This run uses the IHP SG13G2 PDK with a modified .lib file. The gates' delay, capacitance and power values were changed, so the results differ from those of the original IHP SG13G2. The other PDK files (.lef, .gds, wire RC) are unchanged.

`src/rtl/bcd_pkg.sv`:
```
// Shared constants for the BCD converters (binary-to-BCD encoder and
// BCD-to-binary decoder): FSM state encoding, default sizes and the
// double-dabble digit adjust threshold/value.
package bcd_pkg;

    // Handshake FSM states shared by both converter directions.
    typedef enum logic [1:0] {
        ST_IDLE    = 2'd0,
        ST_CONVERT = 2'd1,
        ST_DONE    = 2'd2
    } bcd_state_e;

    // Default sizing: three decimal digits fit in ten bits (999 < 1024).
    localparam int DEF_DIGITS = 3;
    localparam int DEF_BIN_W  = 10;

    // Reverse double-dabble: after a right shift, any digit >= 8 loses 3.
    localparam logic [3:0] ADJ_THRESHOLD = 4'd8;
    localparam logic [3:0] ADJ_VALUE     = 4'd3;

    // Largest legal decimal digit.
    localparam logic [3:0] DIGIT_MAX = 4'd9;

endpackage

```
`src/rtl/bcd_digit_adjust.sv`:
```
// Single-digit correction step of reverse double-dabble.
// Ports:
//   field    - 4-bit BCD digit field taken from the freshly shifted register
//   adjusted - field - 3 when field >= 8, otherwise field unchanged
// The subtraction cannot underflow because it only happens for field >= 8.
module bcd_digit_adjust
    import bcd_pkg::*;
(
    input  logic [3:0] field,
    output logic [3:0] adjusted
);

    // Conditional subtract-3 correction of one digit.
    always_comb begin
        adjusted = field;
        if (field >= ADJ_THRESHOLD) begin
            adjusted = field - ADJ_VALUE;
        end else begin
            adjusted = field;
        end
    end

endmodule

```
`src/rtl/bcd_to_binary.sv`:
```
// Sequential packed-BCD to unsigned-binary converter (reverse double-dabble,
// one shift/adjust iteration per clock) with a start/done/ack handshake.
// Ports:
//   clk    - system clock, rising edge
//   reset  - synchronous active-low reset
//   start  - conversion request, sampled only in IDLE
//   bcd    - packed BCD input, digit 0 in bits [3:0], captured on start
//   ack    - consumer acknowledge, honoured only in DONE
//   binary - converted result, valid while done=1, kept after ack
//   done   - result available, held until ack
//   busy   - high while converting or holding a result
//   error  - raised together with done when an input digit exceeds 9
module bcd_to_binary
    import bcd_pkg::*;
#(
    parameter int DIGITS = DEF_DIGITS,
    parameter int BIN_W  = DEF_BIN_W
) (
    input  logic                  clk,
    input  logic                  reset,
    input  logic                  start,
    input  logic [4*DIGITS-1:0]   bcd,
    input  logic                  ack,
    output logic [BIN_W-1:0]      binary,
    output logic                  done,
    output logic                  busy,
    output logic                  error
);

    localparam int SH_W  = 4*DIGITS + BIN_W;
    localparam int CNT_W = $clog2(BIN_W + 1);
    localparam logic [CNT_W-1:0] LAST_ITER = CNT_W'(BIN_W - 1);

    // True when any packed digit is outside 0..9.
    function automatic logic has_bad_digit(input logic [4*DIGITS-1:0] v);
        logic bad;
        bad = 1'b0;
        for (int i = 0; i < DIGITS; i++) begin
            if (v[4*i +: 4] > DIGIT_MAX) begin
                bad = 1'b1;
            end else begin
                bad = bad;
            end
        end
        return bad;
    endfunction

    bcd_state_e          state_r, state_n_s;
    logic [SH_W-1:0]     shift_r, shift_n_s;
    logic [CNT_W-1:0]    cnt_r, cnt_n_s;
    logic [BIN_W-1:0]    binary_r, binary_n_s;
    logic                done_r, done_n_s;
    logic                busy_r, busy_n_s;
    logic                error_r, error_n_s;

    logic [SH_W-1:0]     shifted_s;
    logic [4*DIGITS-1:0] adj_digits_s;
    logic [SH_W-1:0]     iter_s;

    // One iteration: shift right, then correct every BCD digit field.
    assign shifted_s = shift_r >> 1;

    for (genvar g = 0; g < DIGITS; g++) begin : g_adj
        bcd_digit_adjust u_adj (
            .field    (shifted_s[BIN_W + 4*g +: 4]),
            .adjusted (adj_digits_s[4*g +: 4])
        );
    end

    assign iter_s = {adj_digits_s, shifted_s[BIN_W-1:0]};

    // Next-state and next-output logic of the handshake FSM.
    always_comb begin
        state_n_s  = state_r;
        shift_n_s  = shift_r;
        cnt_n_s    = cnt_r;
        binary_n_s = binary_r;
        done_n_s   = done_r;
        error_n_s  = error_r;
        busy_n_s   = busy_r;

        case (state_r)
            ST_IDLE: begin
                if (start) begin
                    if (has_bad_digit(bcd)) begin
                        // Illegal input skips conversion and reports at once.
                        binary_n_s = {BIN_W{1'b0}};
                        done_n_s   = 1'b1;
                        error_n_s  = 1'b1;
                        state_n_s  = ST_DONE;
                    end else begin
                        shift_n_s  = {bcd, {BIN_W{1'b0}}};
                        cnt_n_s    = {CNT_W{1'b0}};
                        done_n_s   = 1'b0;
                        error_n_s  = 1'b0;
                        state_n_s  = ST_CONVERT;
                    end
                end else begin
                    done_n_s  = 1'b0;
                    error_n_s = 1'b0;
                    state_n_s = ST_IDLE;
                end
            end
            ST_CONVERT: begin
                shift_n_s = iter_s;
                cnt_n_s   = cnt_r + CNT_W'(1);
                if (cnt_r == LAST_ITER) begin
                    // Final iteration: the low bits now hold the binary value.
                    binary_n_s = iter_s[BIN_W-1:0];
                    done_n_s   = 1'b1;
                    error_n_s  = 1'b0;
                    state_n_s  = ST_DONE;
                end else begin
                    state_n_s  = ST_CONVERT;
                end
            end
            ST_DONE: begin
                if (ack) begin
                    done_n_s  = 1'b0;
                    error_n_s = 1'b0;
                    state_n_s = ST_IDLE;
                end else begin
                    state_n_s = ST_DONE;
                end
            end
            default: begin
                done_n_s  = 1'b0;
                error_n_s = 1'b0;
                state_n_s = ST_IDLE;
            end
        endcase

        busy_n_s = (state_n_s == ST_CONVERT) || (state_n_s == ST_DONE);
    end

    // State, datapath and registered outputs with synchronous reset.
    always_ff @(posedge clk) begin
        if (!reset) begin
            state_r  <= ST_IDLE;
            shift_r  <= {SH_W{1'b0}};
            cnt_r    <= {CNT_W{1'b0}};
            binary_r <= {BIN_W{1'b0}};
            done_r   <= 1'b0;
            busy_r   <= 1'b0;
            error_r  <= 1'b0;
        end else begin
            state_r  <= state_n_s;
            shift_r  <= shift_n_s;
            cnt_r    <= cnt_n_s;
            binary_r <= binary_n_s;
            done_r   <= done_n_s;
            busy_r   <= busy_n_s;
            error_r  <= error_n_s;
        end
    end

    assign binary = binary_r;
    assign done   = done_r;
    assign busy   = busy_r;
    assign error  = error_r;

endmodule

```
`config.mk`:
```
export PLATFORM = ihp-sg13g2
export DESIGN_NAME = bcd_to_binary
export DESIGN_NICKNAME = d
export VERILOG_FILES = /design/src/rtl/bcd_pkg.sv /design/src/rtl/bcd_digit_adjust.sv /design/src/rtl/bcd_to_binary.sv
export SDC_FILE = /design/constraint.sdc
export NUM_CORES = 1
export LEC_CHECK = 0
export ABC_AREA = 0
export BUFFER_PORTS_ARGS = -buffer_cell sg13g2_buf_1
export CAP_MARGIN = 10
export CORE_MARGIN = 24
export CORE_UTILIZATION = 35
export DETAILED_ROUTE_END_ITERATION = 6
export GPL_TIMING_DRIVEN = 0
export LIB_FILES = /design/modified/sg13g2_stdcell_typ_1p20V_25C.lib
export SETUP_SLACK_MARGIN = 0.5
export SYNTH_ARGS = -nofsm -noshare
export SYNTH_HDL_FRONTEND = slang
export SYNTH_SLANG_ARGS = --single-unit
```
`constraint.sdc`:
```
create_clock -name clk -period 2.1 [get_ports clk]
set_input_delay 0.42 -clock clk [delete_from_list [all_inputs] [get_ports clk]]
set_output_delay 0.42 -clock clk [all_outputs]
set_load 0.005 [all_outputs]
```
`ihp-sg13g2_excerpts/config.mk`:
```
# Some lines of ihp-sg13g2/config.mk
# The design's config.mk overrides what is set with ?=.
export DONT_USE_CELLS += \
sg13g2_lgcp_1 \
sg13g2_sighold \
sg13g2_slgcp_1 \
sg13g2_dfrbp_2
export IO_PLACER_V ?= Metal2
export IO_PLACER_H ?= Metal3
export CORE_MARGIN ?= 17.5
export PLACE_DENSITY ?= 0.65
export MIN_ROUTING_LAYER    ?= Metal2
export MAX_ROUTING_LAYER    ?= Metal5
```
`ihp-sg13g2_excerpts/tech.lef`:
```
# Some lines of ihp-sg13g2/lef/sg13g2_tech.lef
LAYER Metal2
  TYPE ROUTING ;
  DIRECTION VERTICAL ;
  PITCH 0.48 ;
  WIDTH 0.20 ;
END Metal2
LAYER Metal3
  TYPE ROUTING ;
  DIRECTION HORIZONTAL ;
  PITCH 0.42 ;
  WIDTH 0.20 ;
END Metal3
LAYER Metal4
  TYPE ROUTING ;
  DIRECTION VERTICAL ;
  PITCH 0.48 ;
  WIDTH 0.20 ;
END Metal4
LAYER Metal5
  TYPE ROUTING ;
  DIRECTION HORIZONTAL ;
  PITCH 0.42 ;
  WIDTH 0.20 ;
END Metal5
# Some lines of ihp-sg13g2/lef/sg13g2_stdcell.lef
SITE CoreSite
  CLASS CORE ;
  SIZE 0.48 BY 3.78 ;
END CoreSite
```
`ihp-sg13g2_excerpts/setRC.tcl`:
```
# Some lines of ihp-sg13g2/setRC.tcl
# kohm/um and pF/um, for estimates until the routed wires are extracted.
set_layer_rc -layer Metal2 -resistance 2.53519E-03 -capacitance 1.69121E-04
set_layer_rc -layer Metal3 -resistance 1.54329E-03 -capacitance 1.82832E-04
set_layer_rc -layer Metal4 -resistance 6.31424E-04 -capacitance 1.66454E-04
set_layer_rc -layer Metal5 -resistance 6.84051E-04 -capacitance 8.57431E-05
set_wire_rc -signal -resistance 2.07259E-03 -capacitance 1.73072E-04
set_wire_rc -clock -resistance 2.48603E-03 -capacitance 1.44812E-04
```
`ihp-sg13g2_excerpts/modified/cells.lib`:
```
/* modified .lib: these are not the original PDK's values */
/* An excerpt, not the whole library; the values are the modified ones that the flow read. It holds,
   for a selection of cell families, the type with the most instances after synthesis (run 1). It
   also covers part of the worst setup path after layout (run 1). Delay tables are given for some
   arcs of that path, cut to the rows and columns near its slews and loads. Further tables are
   examples, with their first few index points only. Other cells, attributes and tables are omitted.
   */
/* /design/modified/sg13g2_stdcell_typ_1p20V_25C.lib (modified) */
library (sg13g2_stdcell_typ_1p20V_25C) {
  delay_model : table_lookup;
  capacitive_load_unit (1,pf);
  leakage_power_unit : "1pW";
  time_unit : "1ns";
  voltage_unit : "1V";
  input_threshold_pct_fall : 50;
  input_threshold_pct_rise : 50;
  nom_voltage : 1.2;
  output_threshold_pct_fall : 50;
  output_threshold_pct_rise : 50;
  slew_lower_threshold_pct_fall : 20;
  slew_lower_threshold_pct_rise : 20;
  slew_upper_threshold_pct_fall : 80;
  slew_upper_threshold_pct_rise : 80;
  power_lut_template (POWER_7x7ds1) {
    variable_1 : input_transition_time;
    variable_2 : total_output_net_capacitance;
  }
  lu_table_template (TIMING_DELAY_7x7ds1) {
    variable_1 : input_net_transition;
    variable_2 : total_output_net_capacitance;
  }
  power_lut_template (passive_POWER_7x1ds1) {
    variable_1 : input_transition_time;
  }
  cell (sg13g2_a21oi_1) {
    area : 9.072;
    cell_leakage_power : 56.0937;
    pin (Y) {
      direction : "output";
      function : "!((A1*A2)+B1)";
      max_capacitance : 0.3;
      timing () {
        related_pin : "A2";
        timing_sense : negative_unate;
        timing_type : combinational;
        cell_fall (TIMING_DELAY_7x7ds1) {
          index_1 ("0.0186, 0.0966");
          index_2 ("0.001, 0.0234");
          values ( \
            "0.0262358, 0.0829458", \
            "0.0435151, 0.10535" \
          );
        }
      }
    }
    pin (A1) {
      direction : "input";
      capacitance : 0.00406879;
    }
    pin (A2) {
      direction : "input";
      capacitance : 0.00411681;
    }
    pin (B1) {
      direction : "input";
      capacitance : 0.00388569;
    }
  }
  cell (sg13g2_and2_1) {
    area : 9.072;
    cell_leakage_power : 72.9333;
    pin (X) {
      direction : "output";
      function : "(A*B)";
      max_capacitance : 0.3;
      timing () {
        related_pin : "A";
        timing_sense : positive_unate;
        timing_type : combinational;
        cell_rise (TIMING_DELAY_7x7ds1) {
          index_1 ("0.0186, 0.0966, 0.174");
          index_2 ("0.001, 0.0234, 0.039");
          values ( \
            "0.0483972, 0.0986099, 0.130513", \
            "0.0718957, 0.122819, 0.154667", \
            "0.087316, 0.138842, 0.170855" \
          );
        }
      }
    }
    pin (A) {
      direction : "input";
      capacitance : 0.00343246;
    }
    pin (B) {
      direction : "input";
      capacitance : 0.00342376;
    }
  }
  cell (sg13g2_buf_1) {
    area : 7.2576;
    cell_leakage_power : 52.9522;
    pin (X) {
      direction : "output";
      function : "A";
      max_capacitance : 0.3;
    }
    pin (A) {
      direction : "input";
      capacitance : 0.00264817;
    }
  }
  cell (sg13g2_buf_16) {
    area : 45.36;
    pin (X) {
      direction : "output";
      function : "A";
      max_capacitance : 4.8;
      timing () {
        related_pin : "A";
        timing_sense : positive_unate;
        timing_type : combinational;
        cell_fall (TIMING_DELAY_7x7ds1) {
          index_1 ("0.0966, 0.174, 0.3294, 0.6408");
          index_2 ("0.001, 0.3744");
          values ( \
            "0.079124, 0.132632", \
            "0.0985493, 0.15367", \
            "0.126646, 0.185592", \
            "0.165099, 0.231321" \
          );
        }
      }
    }
    pin (A) {
      direction : "input";
      capacitance : 0.0199484;
    }
  }
  cell (sg13g2_dfrbpq_1) {
    area : 48.9888;
    cell_leakage_power : 275.679;
    pin (Q) {
      direction : "output";
      function : "IQ";
      max_capacitance : 0.3;
      timing () {
        related_pin : "CLK";
        timing_sense : non_unate;
        timing_type : rising_edge;
        cell_rise (TIMING_DELAY_7x7ds1) {
          index_1 ("0.0186, 0.0966, 0.174");
          index_2 ("0.001, 0.0234");
          values ( \
            "0.0797191, 0.112994", \
            "0.0988803, 0.132448", \
            "0.111972, 0.145478" \
          );
        }
      }
    }
    pin (CLK) {
      direction : "input";
      capacitance : 0.00296356;
      internal_power () {
        rise_power (passive_POWER_7x1ds1) {
          index_1 ("0.0186, 0.0966, 0.174");
          values ( \
            "0.0117096, 0.0113001, 0.0113281" \
          );
        }
      }
    }
    pin (D) {
      direction : "input";
      capacitance : 0.00151899;
    }
    pin (RESET_B) {
      direction : "input";
      capacitance : 0.00544273;
    }
    ff (IQ,IQN) {
      clear : "RESET_B'";
      clocked_on : "CLK";
      next_state : "D";
    }
  }
  cell (sg13g2_inv_1) {
    area : 5.4432;
    cell_leakage_power : 27.0914;
    pin (Y) {
      direction : "output";
      function : "!(A)";
      max_capacitance : 0.3;
      timing () {
        related_pin : "A";
        timing_sense : negative_unate;
        timing_type : combinational;
        cell_rise (TIMING_DELAY_7x7ds1) {
          index_1 ("0.0186, 0.0966, 0.174");
          index_2 ("0.001, 0.0234");
          values ( \
            "0.0129558, 0.053485", \
            "0.025095, 0.0802488", \
            "0.0311594, 0.101449" \
          );
        }
      }
    }
    pin (A) {
      direction : "input";
      capacitance : 0.00387106;
    }
  }
  cell (sg13g2_mux2_1) {
    area : 18.144;
    cell_leakage_power : 98.5356;
    pin (X) {
      direction : "output";
      function : "(!S*A0)+(S*A1)";
      max_capacitance : 0.3;
      timing () {
        related_pin : "A0";
        timing_sense : positive_unate;
        timing_type : combinational;
        cell_rise (TIMING_DELAY_7x7ds1) {
          index_1 ("0.0186, 0.0966");
          index_2 ("0.001, 0.0234, 0.039");
          values ( \
            "0.0583219, 0.110455, 0.143224", \
            "0.0845385, 0.136917, 0.169757" \
          );
        }
      }
    }
    pin (A0) {
      direction : "input";
      capacitance : 0.00372594;
    }
    pin (A1) {
      direction : "input";
      capacitance : 0.00386538;
    }
    pin (S) {
      direction : "input";
      capacitance : 0.00676742;
    }
  }
  cell (sg13g2_nand2_1) {
    area : 7.2576;
    cell_leakage_power : 31.6858;
    pin (Y) {
      direction : "output";
      function : "!(A*B)";
      max_capacitance : 0.3;
    }
    pin (A) {
      direction : "input";
      capacitance : 0.00378057;
    }
    pin (B) {
      direction : "input";
      capacitance : 0.00390134;
    }
  }
  cell (sg13g2_nand3_1) {
    area : 9.072;
    pin (Y) {
      direction : "output";
      function : "!(A*B*C)";
      max_capacitance : 0.3;
      timing () {
        related_pin : "B";
        timing_sense : negative_unate;
        timing_type : combinational;
        cell_fall (TIMING_DELAY_7x7ds1) {
          index_1 ("0.0966, 0.174");
          index_2 ("0.001, 0.0234, 0.039, 0.0648");
          values ( \
            "0.0745428, 0.209681, 0.297543, 0.442252", \
            "0.0906507, 0.239334, 0.32873, 0.47395" \
          );
        }
      }
    }
    pin (A) {
      direction : "input";
      capacitance : 0.0037725;
    }
    pin (B) {
      direction : "input";
      capacitance : 0.00394243;
    }
    pin (C) {
      direction : "input";
      capacitance : 0.00390271;
    }
  }
  cell (sg13g2_nor2_1) {
    area : 7.2576;
    cell_leakage_power : 29.8525;
    pin (Y) {
      direction : "output";
      function : "!(A+B)";
      max_capacitance : 0.3;
      timing () {
        related_pin : "A";
        timing_sense : negative_unate;
        timing_type : combinational;
        cell_rise (TIMING_DELAY_7x7ds1) {
          index_1 ("0.0186, 0.0966, 0.174");
          index_2 ("0.001, 0.0234");
          values ( \
            "0.0222324, 0.091646", \
            "0.0347736, 0.108141", \
            "0.041588, 0.122534" \
          );
        }
      }
      internal_power () {
        related_pin : "B";
        rise_power (POWER_7x7ds1) {
          index_1 ("0.0186, 0.0966");
          index_2 ("0.001, 0.0234");
          values ( \
            "0.00199674, 0.00237021", \
            "0.00192217, 0.00214379" \
          );
        }
      }
    }
    pin (A) {
      direction : "input";
      capacitance : 0.00307109;
    }
    pin (B) {
      direction : "input";
      capacitance : 0.00294825;
    }
  }
  cell (sg13g2_o21ai_1) {
    area : 9.072;
    cell_leakage_power : 91.1808;
    pin (Y) {
      direction : "output";
      function : "!((A1+A2)*B1)";
      max_capacitance : 0.3;
      timing () {
        related_pin : "A1";
        timing_sense : negative_unate;
        timing_type : combinational;
        cell_rise (TIMING_DELAY_7x7ds1) {
          index_1 ("0.0186, 0.0966");
          index_2 ("0.001, 0.0234, 0.039");
          values ( \
            "0.0394365, 0.13194, 0.195281", \
            "0.0562555, 0.151059, 0.214566" \
          );
        }
      }
      internal_power () {
        related_pin : "B1";
        rise_power (POWER_7x7ds1) {
          index_1 ("0.0186, 0.0966");
          index_2 ("0.001, 0.0234");
          values ( \
            "0.00193328, 0.00251954", \
            "0.0017582, 0.0022501" \
          );
        }
      }
    }
    pin (A1) {
      direction : "input";
      capacitance : 0.00441673;
    }
    pin (A2) {
      direction : "input";
      capacitance : 0.00437619;
    }
    pin (B1) {
      direction : "input";
      capacitance : 0.00420462;
    }
  }
  cell (sg13g2_or2_1) {
    area : 9.072;
    cell_leakage_power : 73.5328;
    pin (X) {
      direction : "output";
      function : "(A+B)";
      max_capacitance : 0.3;
      timing () {
        related_pin : "A";
        timing_sense : positive_unate;
        timing_type : combinational;
        cell_rise (TIMING_DELAY_7x7ds1) {
          index_1 ("0.0186, 0.0966, 0.174");
          index_2 ("0.001, 0.0234");
          values ( \
            "0.0326927, 0.0709578", \
            "0.0542476, 0.0928162", \
            "0.0681483, 0.107221" \
          );
        }
      }
    }
    pin (A) {
      direction : "input";
      capacitance : 0.00278969;
    }
    pin (B) {
      direction : "input";
      capacitance : 0.00259575;
    }
  }
  cell (sg13g2_tiehi) {
    area : 7.2576;
    cell_leakage_power : 21.4845;
    pin (L_HI) {
      direction : "output";
      function : "1";
    }
  }
  cell (sg13g2_xnor2_1) {
    area : 14.5152;
    cell_leakage_power : 83.7498;
    pin (Y) {
      direction : "output";
      function : "!(A^B)";
      max_capacitance : 0.3;
      timing () {
        related_pin : "A";
        timing_sense : non_unate;
        timing_type : combinational;
        cell_rise (TIMING_DELAY_7x7ds1) {
          index_1 ("0.0186, 0.0966, 0.174");
          index_2 ("0.001, 0.0234, 0.039");
          values ( \
            "0.0320937, 0.109985, 0.163045", \
            "0.0483433, 0.128964, 0.182239", \
            "0.0584378, 0.145357, 0.199091" \
          );
        }
      }
    }
    pin (A) {
      direction : "input";
      capacitance : 0.00697102;
    }
    pin (B) {
      direction : "input";
      capacitance : 0.0063095;
    }
  }
}
```
The following results are with the modified .lib, not the original.
# Use of the excerpt's cells after synthesis (run 1)
[synth_cell_usage]
columns = ["cell_type", "count", "area_um2"]
rows = [
  ["dfrbpq_1", 40, 1959.6],
  ["o21ai_1", 31, 281.2],
  ["nor2_1", 26, 188.7],
  ["nand2_1", 19, 137.9],
  ["inv_1", 14, 76.2],
  ["a21oi_1", 13, 117.9],
  ["nand3_1", 7, 63.5],
  ["buf_1", 7, 50.8],
  ["xnor2_1", 4, 58.1],
  ["mux2_1", 3, 54.4],
  ["and2_1", 3, 27.2],
  ["buf_16", 1, 45.4],
  ["or2_1", 1, 9.1],
  ["tiehi", 1, 7.3],
  ["other types (15)", 43, 505.8],
  ["all cells", 213, 3583.1],
]

# Cell delays on the worst setup path of the routed design (run 1)
# With extracted wires. A load is pins plus wire; the timer also models wire resistance, so a delay can differ from the table's value at that load.
[layout_launch]
kind = "input to register"
port_arrival_ns = 0.4200
[layout_arcs]
columns = ["cell_type", "pins", "edge_in_out", "input_wire_delay_ns", "in_slew_ns", "output_load_pF", "arc_delay_ns"]
rows = [
  ["buf_1", "A->X", "fall->fall", 0.0000, 0.0001, 0.0104, 0.0535],
  ["o21ai_1", "A1->Y", "fall->rise", 0.0001, 0.0318, 0.0158, 0.1034],
  ["nand3_1", "B->Y", "rise->fall", 0.0004, 0.1088, 0.0264, 0.2312],
  ["a21o_1", "A2->X", "fall->fall", 0.0002, 0.2202, 0.0106, 0.1152],
  ["buf_8", "A->X", "fall->fall", 0.0001, 0.0306, 0.0146, 0.0581],
  ["buf_1", "A->X", "fall->fall", 0.0001, 0.0169, 0.0719, 0.1689],
  ["buf_16", "A->X", "fall->fall", 0.0020, 0.1785, 0.0158, 0.1016],
  ["buf_1", "A->X", "fall->fall", 0.0002, 0.0203, 0.0487, 0.1299],
  ["a21oi_2", "B1->Y", "fall->rise", 0.0010, 0.1226, 0.0095, 0.0597],
  ["a21oi_1", "A2->Y", "rise->fall", 0.0001, 0.0472, 0.0036, 0.0395],
]
[layout_path_end]
arrival_ns = 1.4852
required_ns = 2.2209
slack_ns = 0.7357

The following results are with the modified .lib, not the original.
==> results by group, run 1 <==
STA
  • Slew headroom: 0.903
  • Peak Freq: 733 MHz
  • Layout Skew: 0.00235 ns
  • Fin crit share: 0.650
  • Final Hold Fails: 0
  • Final Setup Violations: 0
  • Sum Neg Setup Slack: 0 ns
  • RSZ-0062 raised after global routing: false
  • Max-fanout violation count: 0
  • Pin slew with the least headroom to its limit: 0.243 ns
  • Final worst path period need: 1.36 ns
  • Max Slew Vio Count: 0
  • Final WS setup: 0.736 ns

Die
  • Die area: 22300 um^2
  • Row count: 26
  • Starting Density: 0.362
  • Tapcells: 0
  • DIE HEIGHT: 149 um
  • I/O pins: 29
  • Die width: 149 um
  • Area of the core: 9910 um^2

Finish
  • Final Non-Filler Cells: 299
  • Commonest non-fill, non-tap cell in the layout: buf_1
  • Most frequent cells in the layout: buf_1, dfrbpq_1, tiehi
  • Fillers: 622
  • Layout overhead on the synthesized area: 19.2%
  • Share of layout cells above drive strength 1: 0.0535
  • Fin util: 0.431
  • Number of inserted diodes: 0
  • Fin area: 4270 um^2
  • Multi-input logic area: 1370 um^2
  • Register area: 1960 um^2
  • NumNets Final: 317

Clock tree
  • Post-cts hold buffer count: 0
  • # H-tree levels: 3
  • Cts repair resizes: 0
  • Buffer count from post-CTS setup fixing: 0
  • Clk sinks: 40
  • CTS Buffer Depth: 2
  • Worst-path clk slew: 0.03 ns
  • CTS tree: done
  • Num CTS Buffers: 9
  • Clk Latency, worst-skew pair: 0.18 ns
  • CTS root buf: buf_4

Critical path
  • Cell mode on critical path: buf_1
  • Critical path class: in2reg
  • Cells along the critical path: buf_1 > o21ai_1 > nand3_1 > a21o_1 > buf_8 > buf_1 > buf_16 > buf_1 > a21oi_2 > a21oi_1
  • Critical path's slowest cell: nand3_1
  • Critical path required time: 2.22 ns
  • Critical Path Max Stage Delay: 0.23 ns
  • Startpoint Class: input port
  • Crit path arrival time: 1.49 ns
  • CP Capture Type: flop
  • R2R Setup Slk: 1.12 ns
  • CP max FO: 8

Placed design
  • Placed insts: 290
  • Placed Area: 4140 um^2
  • DP Worst Slack: 0.555 ns
  • HPWL after detailed placement: 5070 um
  • Placer Congestion: 0.487
  • Port bufs: 27

Synth
  • Post-synth top area cell: dfrbpq_1
  • Average size of a mapped cell: 16.8 um^2
  • Number of distinct library cells after synthesis: 29
  • Synth Warn #: 1
  • Yosys top cell area share: 0.547
  • Synth Flop Type: dfrbpq_1
  • Synth Cell Area: 3580 um^2
  • Largest cells by area after synthesis: dfrbpq_1, o21ai_1, nor2_1
  • Cells after Synth: 213
  • Sequential area share after synthesis: 0.547
  • Synthesized flop and latch total: 40

Job
  • Max-Cap Viols: 0

Pwr
  • Power Dens Cells: 401 nW/um^2
  • VDD IR max: 4.31 mV
  • LEAKAGE: 142 nW

Global routing
  • Gr ovfl total: 0
  • Vias in the first global route: 1635
  • Pin count of the biggest net entering global routing: 9
  • GRT Util Overall: 0.0434
  • First-pass GRT wire length: 10200 um
  • Initial antenna violation count: 0

Route
  • Via count: 1573
  • Final antenna-violating net count: 0
  • Wl on Metal2: 3820 um
  • DR WL/cell: 21.6 um
  • Metal3 WL: 2570 um
  • Metal4 Wirelength: 68 um
  • Via-per-instance ratio: 5.26
  • Iteration-0 DRC Markers: 111
  • DRC viols: 0
  • Drt first pass iters: 4
  • Routed WL: 6460 um

Run status
  • Status: completed

Hold path
  • HP Class: reg2reg
## worst paths after layout
| kind | cells past startpoint | endpoint | startpoint |
|---|---|---|---|
| setup / recovery | 10 | cnt_r[2] | bcd[10] |
| hold / removal | 2 | cnt_r[3] | cnt_r[3] |
| hold reg to reg | 2 | cnt_r[3] | cnt_r[3] |
| setup reg to reg | 8 | shift_r[20] | state_r[1] |
## sequential cells by signal, indices dropped and copies added, names as in the netlist
name / flops
shift_r: 21
binary: 10
cnt_r: 4
state_r: 2
busy: 1
done: 1
error: 1
## stage by stage
step	hold WS, ns	power (W)
4_1_cts	0.155	0.00172
2_1_floorplan	0.142	0.00129
5_1_grt	0.163	0.00177
3_5_place_dp	0.150	0.00134
3_3_place_gp	0.147	0.00133
6_report	0.153	0.00171
## area by class of cell
type,count,area share
Clock buffer,9,0.0306
Timing Repair Buffer,38,0.0645
Tie cell,40,0.0679
Multi-Input combinational cell,146,0.321
Sequential cell,40,0.459
Buffer,12,0.0391
Inverter,14,0.0178
## synth_stat cells (all sizes together), types with 4 or more instances
cell and instances:
nor2 26, o21ai 31, inv 14, nor3 6
xnor2 4, buf 12, nand3 7, a21o 5
dfrbpq 40, a21oi 14, a22oi 10, nand2 19
nand2b 7
## per-layer routing
layer / track usage / part of all wire / up-vias
Metal5: 0 / 0 / -
Metal4: 0 / 0.011 / 0
Metal3: 0.0603 / 0.40 / 13
Metal2: 0.120 / 0.59 / 667
Metal1: - / - / 893
## worst max-delay path, delay by kind of cell
kind                   cells  cell delay (ns)
buffers and inverters      5             0.51
AO/OA/AOI/OAI              4             0.32
AND/OR/NAND/NOR            1             0.23
## cells by family after synthesis
family | after synthesis | share of synthesized area
AND/OR/NAND/NOR | 76 | 0.176
AO/OA/AOI/OAI | 61 | 0.168
flip-flops | 40 | 0.547
buffers and inverters | 26 | 0.0679
XOR/XNOR | 6 | 0.0243
multiplexers | 3 | 0.0152
other | 1 | 0.00203
## report_power, final
group,switching [W],total (W),internal (W)
combinational,0.0000992,0.000178,0.0000785
clock,0.000172,0.000382,0.000209
sequential,0.0000179,0.00115,0.00113
Note: power is estimated with default switching activity, not from simulation.
==> run 2: changes to the inputs <==
clock period = 1.4 ns   (was 2.1 ns; I/O delays follow)
The following results are with the modified .lib, not the original.
==> results by group, run 2 (same netlist as run 1, synthesis figures left out) <==
Critical path
  • Critical path's slowest cell: nand3_1
  • Critical path required time: 1.52 ns
  • Critical path class: in2reg
  • Critical Path Max Stage Delay: 0.13 ns
  • CP Capture Type: flop
  • R2R Path End: binary[4]
  • R2r worst-path depth: 7
  • Crit path arrival time: 0.97 ns
  • Worst r2r src: cnt_r[0]
  • Startpoint Class: input port
  • Cells along the critical path: buf_1 > o21ai_1 > nand3_1 > a21o_1 > buf_8 > buf_16 > buf_16 > buf_8 > a21oi_2 > a21oi_1
  • R2R Setup Slk: 0.55 ns
  • CP max FO: 8

STA
  • RSZ-0062 raised after global routing: true
  • Sum Neg Setup Slack: 0 ns
  • Max-fanout violation count: 0
  • Peak Freq: 1170 MHz
  • Max Slew Vio Count: 0
  • Fin crit share: 0.611
  • Final worst path period need: 0.855 ns
  • Final Setup Violations: 0
  • Final Hold Fails: 0
  • Layout Skew: 0.00301 ns
  • Pin slew with the least headroom to its limit: 0.181 ns
  • Final WS setup: 0.545 ns
  • Slew headroom: 0.928

Die
  • DIE HEIGHT: 149 um
  • I/O pins: 29
  • Die width: 149 um
  • Row count: 26
  • Die area: 22300 um^2
  • Area of the core: 9910 um^2
  • Starting Density: 0.362
  • Tapcells: 0

Placed design
  • DP Worst Slack: -0.00538 ns
  • Port bufs: 27
  • HPWL after detailed placement: 5070 um
  • Placer Congestion: 0.487

Pwr
  • Sw Ratio: 0.169
  • Clock power frac: 0.219
  • Internal power: 0.00217 W
  • Combinational power share: 0.119
  • Sequential share of power: 0.662
  • VDD IR max: 4.89 mV
  • Switch Pwr: 0.000441 W
  • Power Dens Cells: 595 nW/um^2
  • LEAKAGE: 141 nW

Global routing
  • Gr ovfl total: 0
  • GRT Util Overall: 0.0437
  • Initial antenna violation count: 0
  • Vias in the first global route: 1646
  • Pin count of the biggest net entering global routing: 9
  • First-pass GRT wire length: 10300 um

Route
  • Drt first pass iters: 4
  • DR WL/cell: 21.7 um
  • Via-per-instance ratio: 5.36
  • DRC viols: 0
  • Via count: 1625
  • Final antenna-violating net count: 0
  • Routed WL: 6570 um
  • Iteration-0 DRC Markers: 86

Hold path
  • HP Class: reg2reg
  • Hold path depth: 2
  • Worst Hold End: cnt_r[3]
  • Hold path startpoint: cnt_r[3]

Clock tree
  • CTS root buf: buf_4
  • CTS tree: done
  • Post-cts hold buffer count: 0
  • Worst-path clk slew: 0.03 ns
  • Clk sinks: 40
  • Num CTS Buffers: 9
  • # H-tree levels: 3
  • Clk Latency, worst-skew pair: 0.18 ns
  • CTS Buffer Depth: 2

Finish
  • Largest register FFs: 21
  • Layout overhead on the synthesized area: 22.4%
  • Largest reg by FF count: shift_r
  • Most frequent cells in the layout: buf_1, dfrbpq_1, tiehi
  • NumNets Final: 321
  • Commonest non-fill, non-tap cell in the layout: buf_1
  • Number of inserted diodes: 0
  • Share of layout cells above drive strength 1: 0.0726
  • Fin util: 0.443

Job
  • Max-Cap Viols: 0

Run status
  • Status: completed
[run 2: cell count changes in the layout (fill, tap and decap cells not counted), sizes merged]
cell / change
buf: +4
[run 2: worst max path at each step]
stage            start          end  slack [ns]  cells after the start
6_report       bcd[10]     cnt_r[2]        0.54                     10
5_1_grt        bcd[10]     cnt_r[2]        0.48                     10
4_1_cts         bcd[9]     cnt_r[2]        0.48                     10
3_5_place_dp   bcd[10]     cnt_r[2]      -0.005                     10
3_3_place_gp   bcd[10]  shift_r[10]        0.35                      6
2_1_floorplan   bcd[1]     cnt_r[2]        0.53                      7
[run 2: critical path: cells and delay by family]
family	cells	cell delay (ns)
AOI/OAI and AO/OA	4	0.27
buffers and inverters	5	0.28
and+or+nand+nor	1	0.13
[run 2: layout make-up]
| cell class | instances | area (um^2) |
|---|---|---|
| Buffer | 12 | 167 |
| Timing Repair Buffer | 42 | 383 |
| Fill cell | 610 | 5520 |
| Inverter | 14 | 76.2 |
| Multi-Input combinational cell | 146 | 1380 |
| Clock buffer | 9 | 131 |
| Tie cell | 40 | 290 |
| Sequential cell | 40 | 1960 |
[run 2: power groups by stage]
stage	combinational, W	sequential (W)	clock [W]
2_1_floorplan	0.000193	0.00174	0
3_3_place_gp	0.000248	0.00174	0
3_5_place_dp	0.000264	0.00174	0
4_1_cts	0.000277	0.00173	0.000590
5_1_grt	0.000338	0.00173	0.000637
6_report	0.000310	0.00173	0.000572
[run 2: timing repair]
item	in CTS	in global routing
pin swaps	3	5
setup buffers	1	3
setup endpoints to repair	30	27
hold endpoints to repair	0	0
gates resized for setup	7	7
[run 2: per-stage QoR]
step | instances | hold slack [ns] | total power, W | area, um^2
2_1_floorplan | 252 | 0.142 | 0.00193 | 3870
3_3_place_gp | 279 | 0.147 | 0.00199 | 4060
3_5_place_dp | 290 | 0.150 | 0.00201 | 4140
4_1_cts | 300 | 0.155 | 0.00259 | 4300
5_1_grt | 303 | 0.163 | 0.00271 | 4390
6_report | 303 | 0.153 | 0.00261 | 4390
[run 2: per-layer routing]
| metal | up-vias | routed length (um) | track usage |
|---|---|---|---|
| Metal4 | 0 | 210 | 0 |
| Metal1 | 900 | - | - |
| Metal2 | 696 | 3720 | 0.121 |
| Metal3 | 29 | 2640 | 0.0608 |
| Metal5 | - | 0 | 0 |
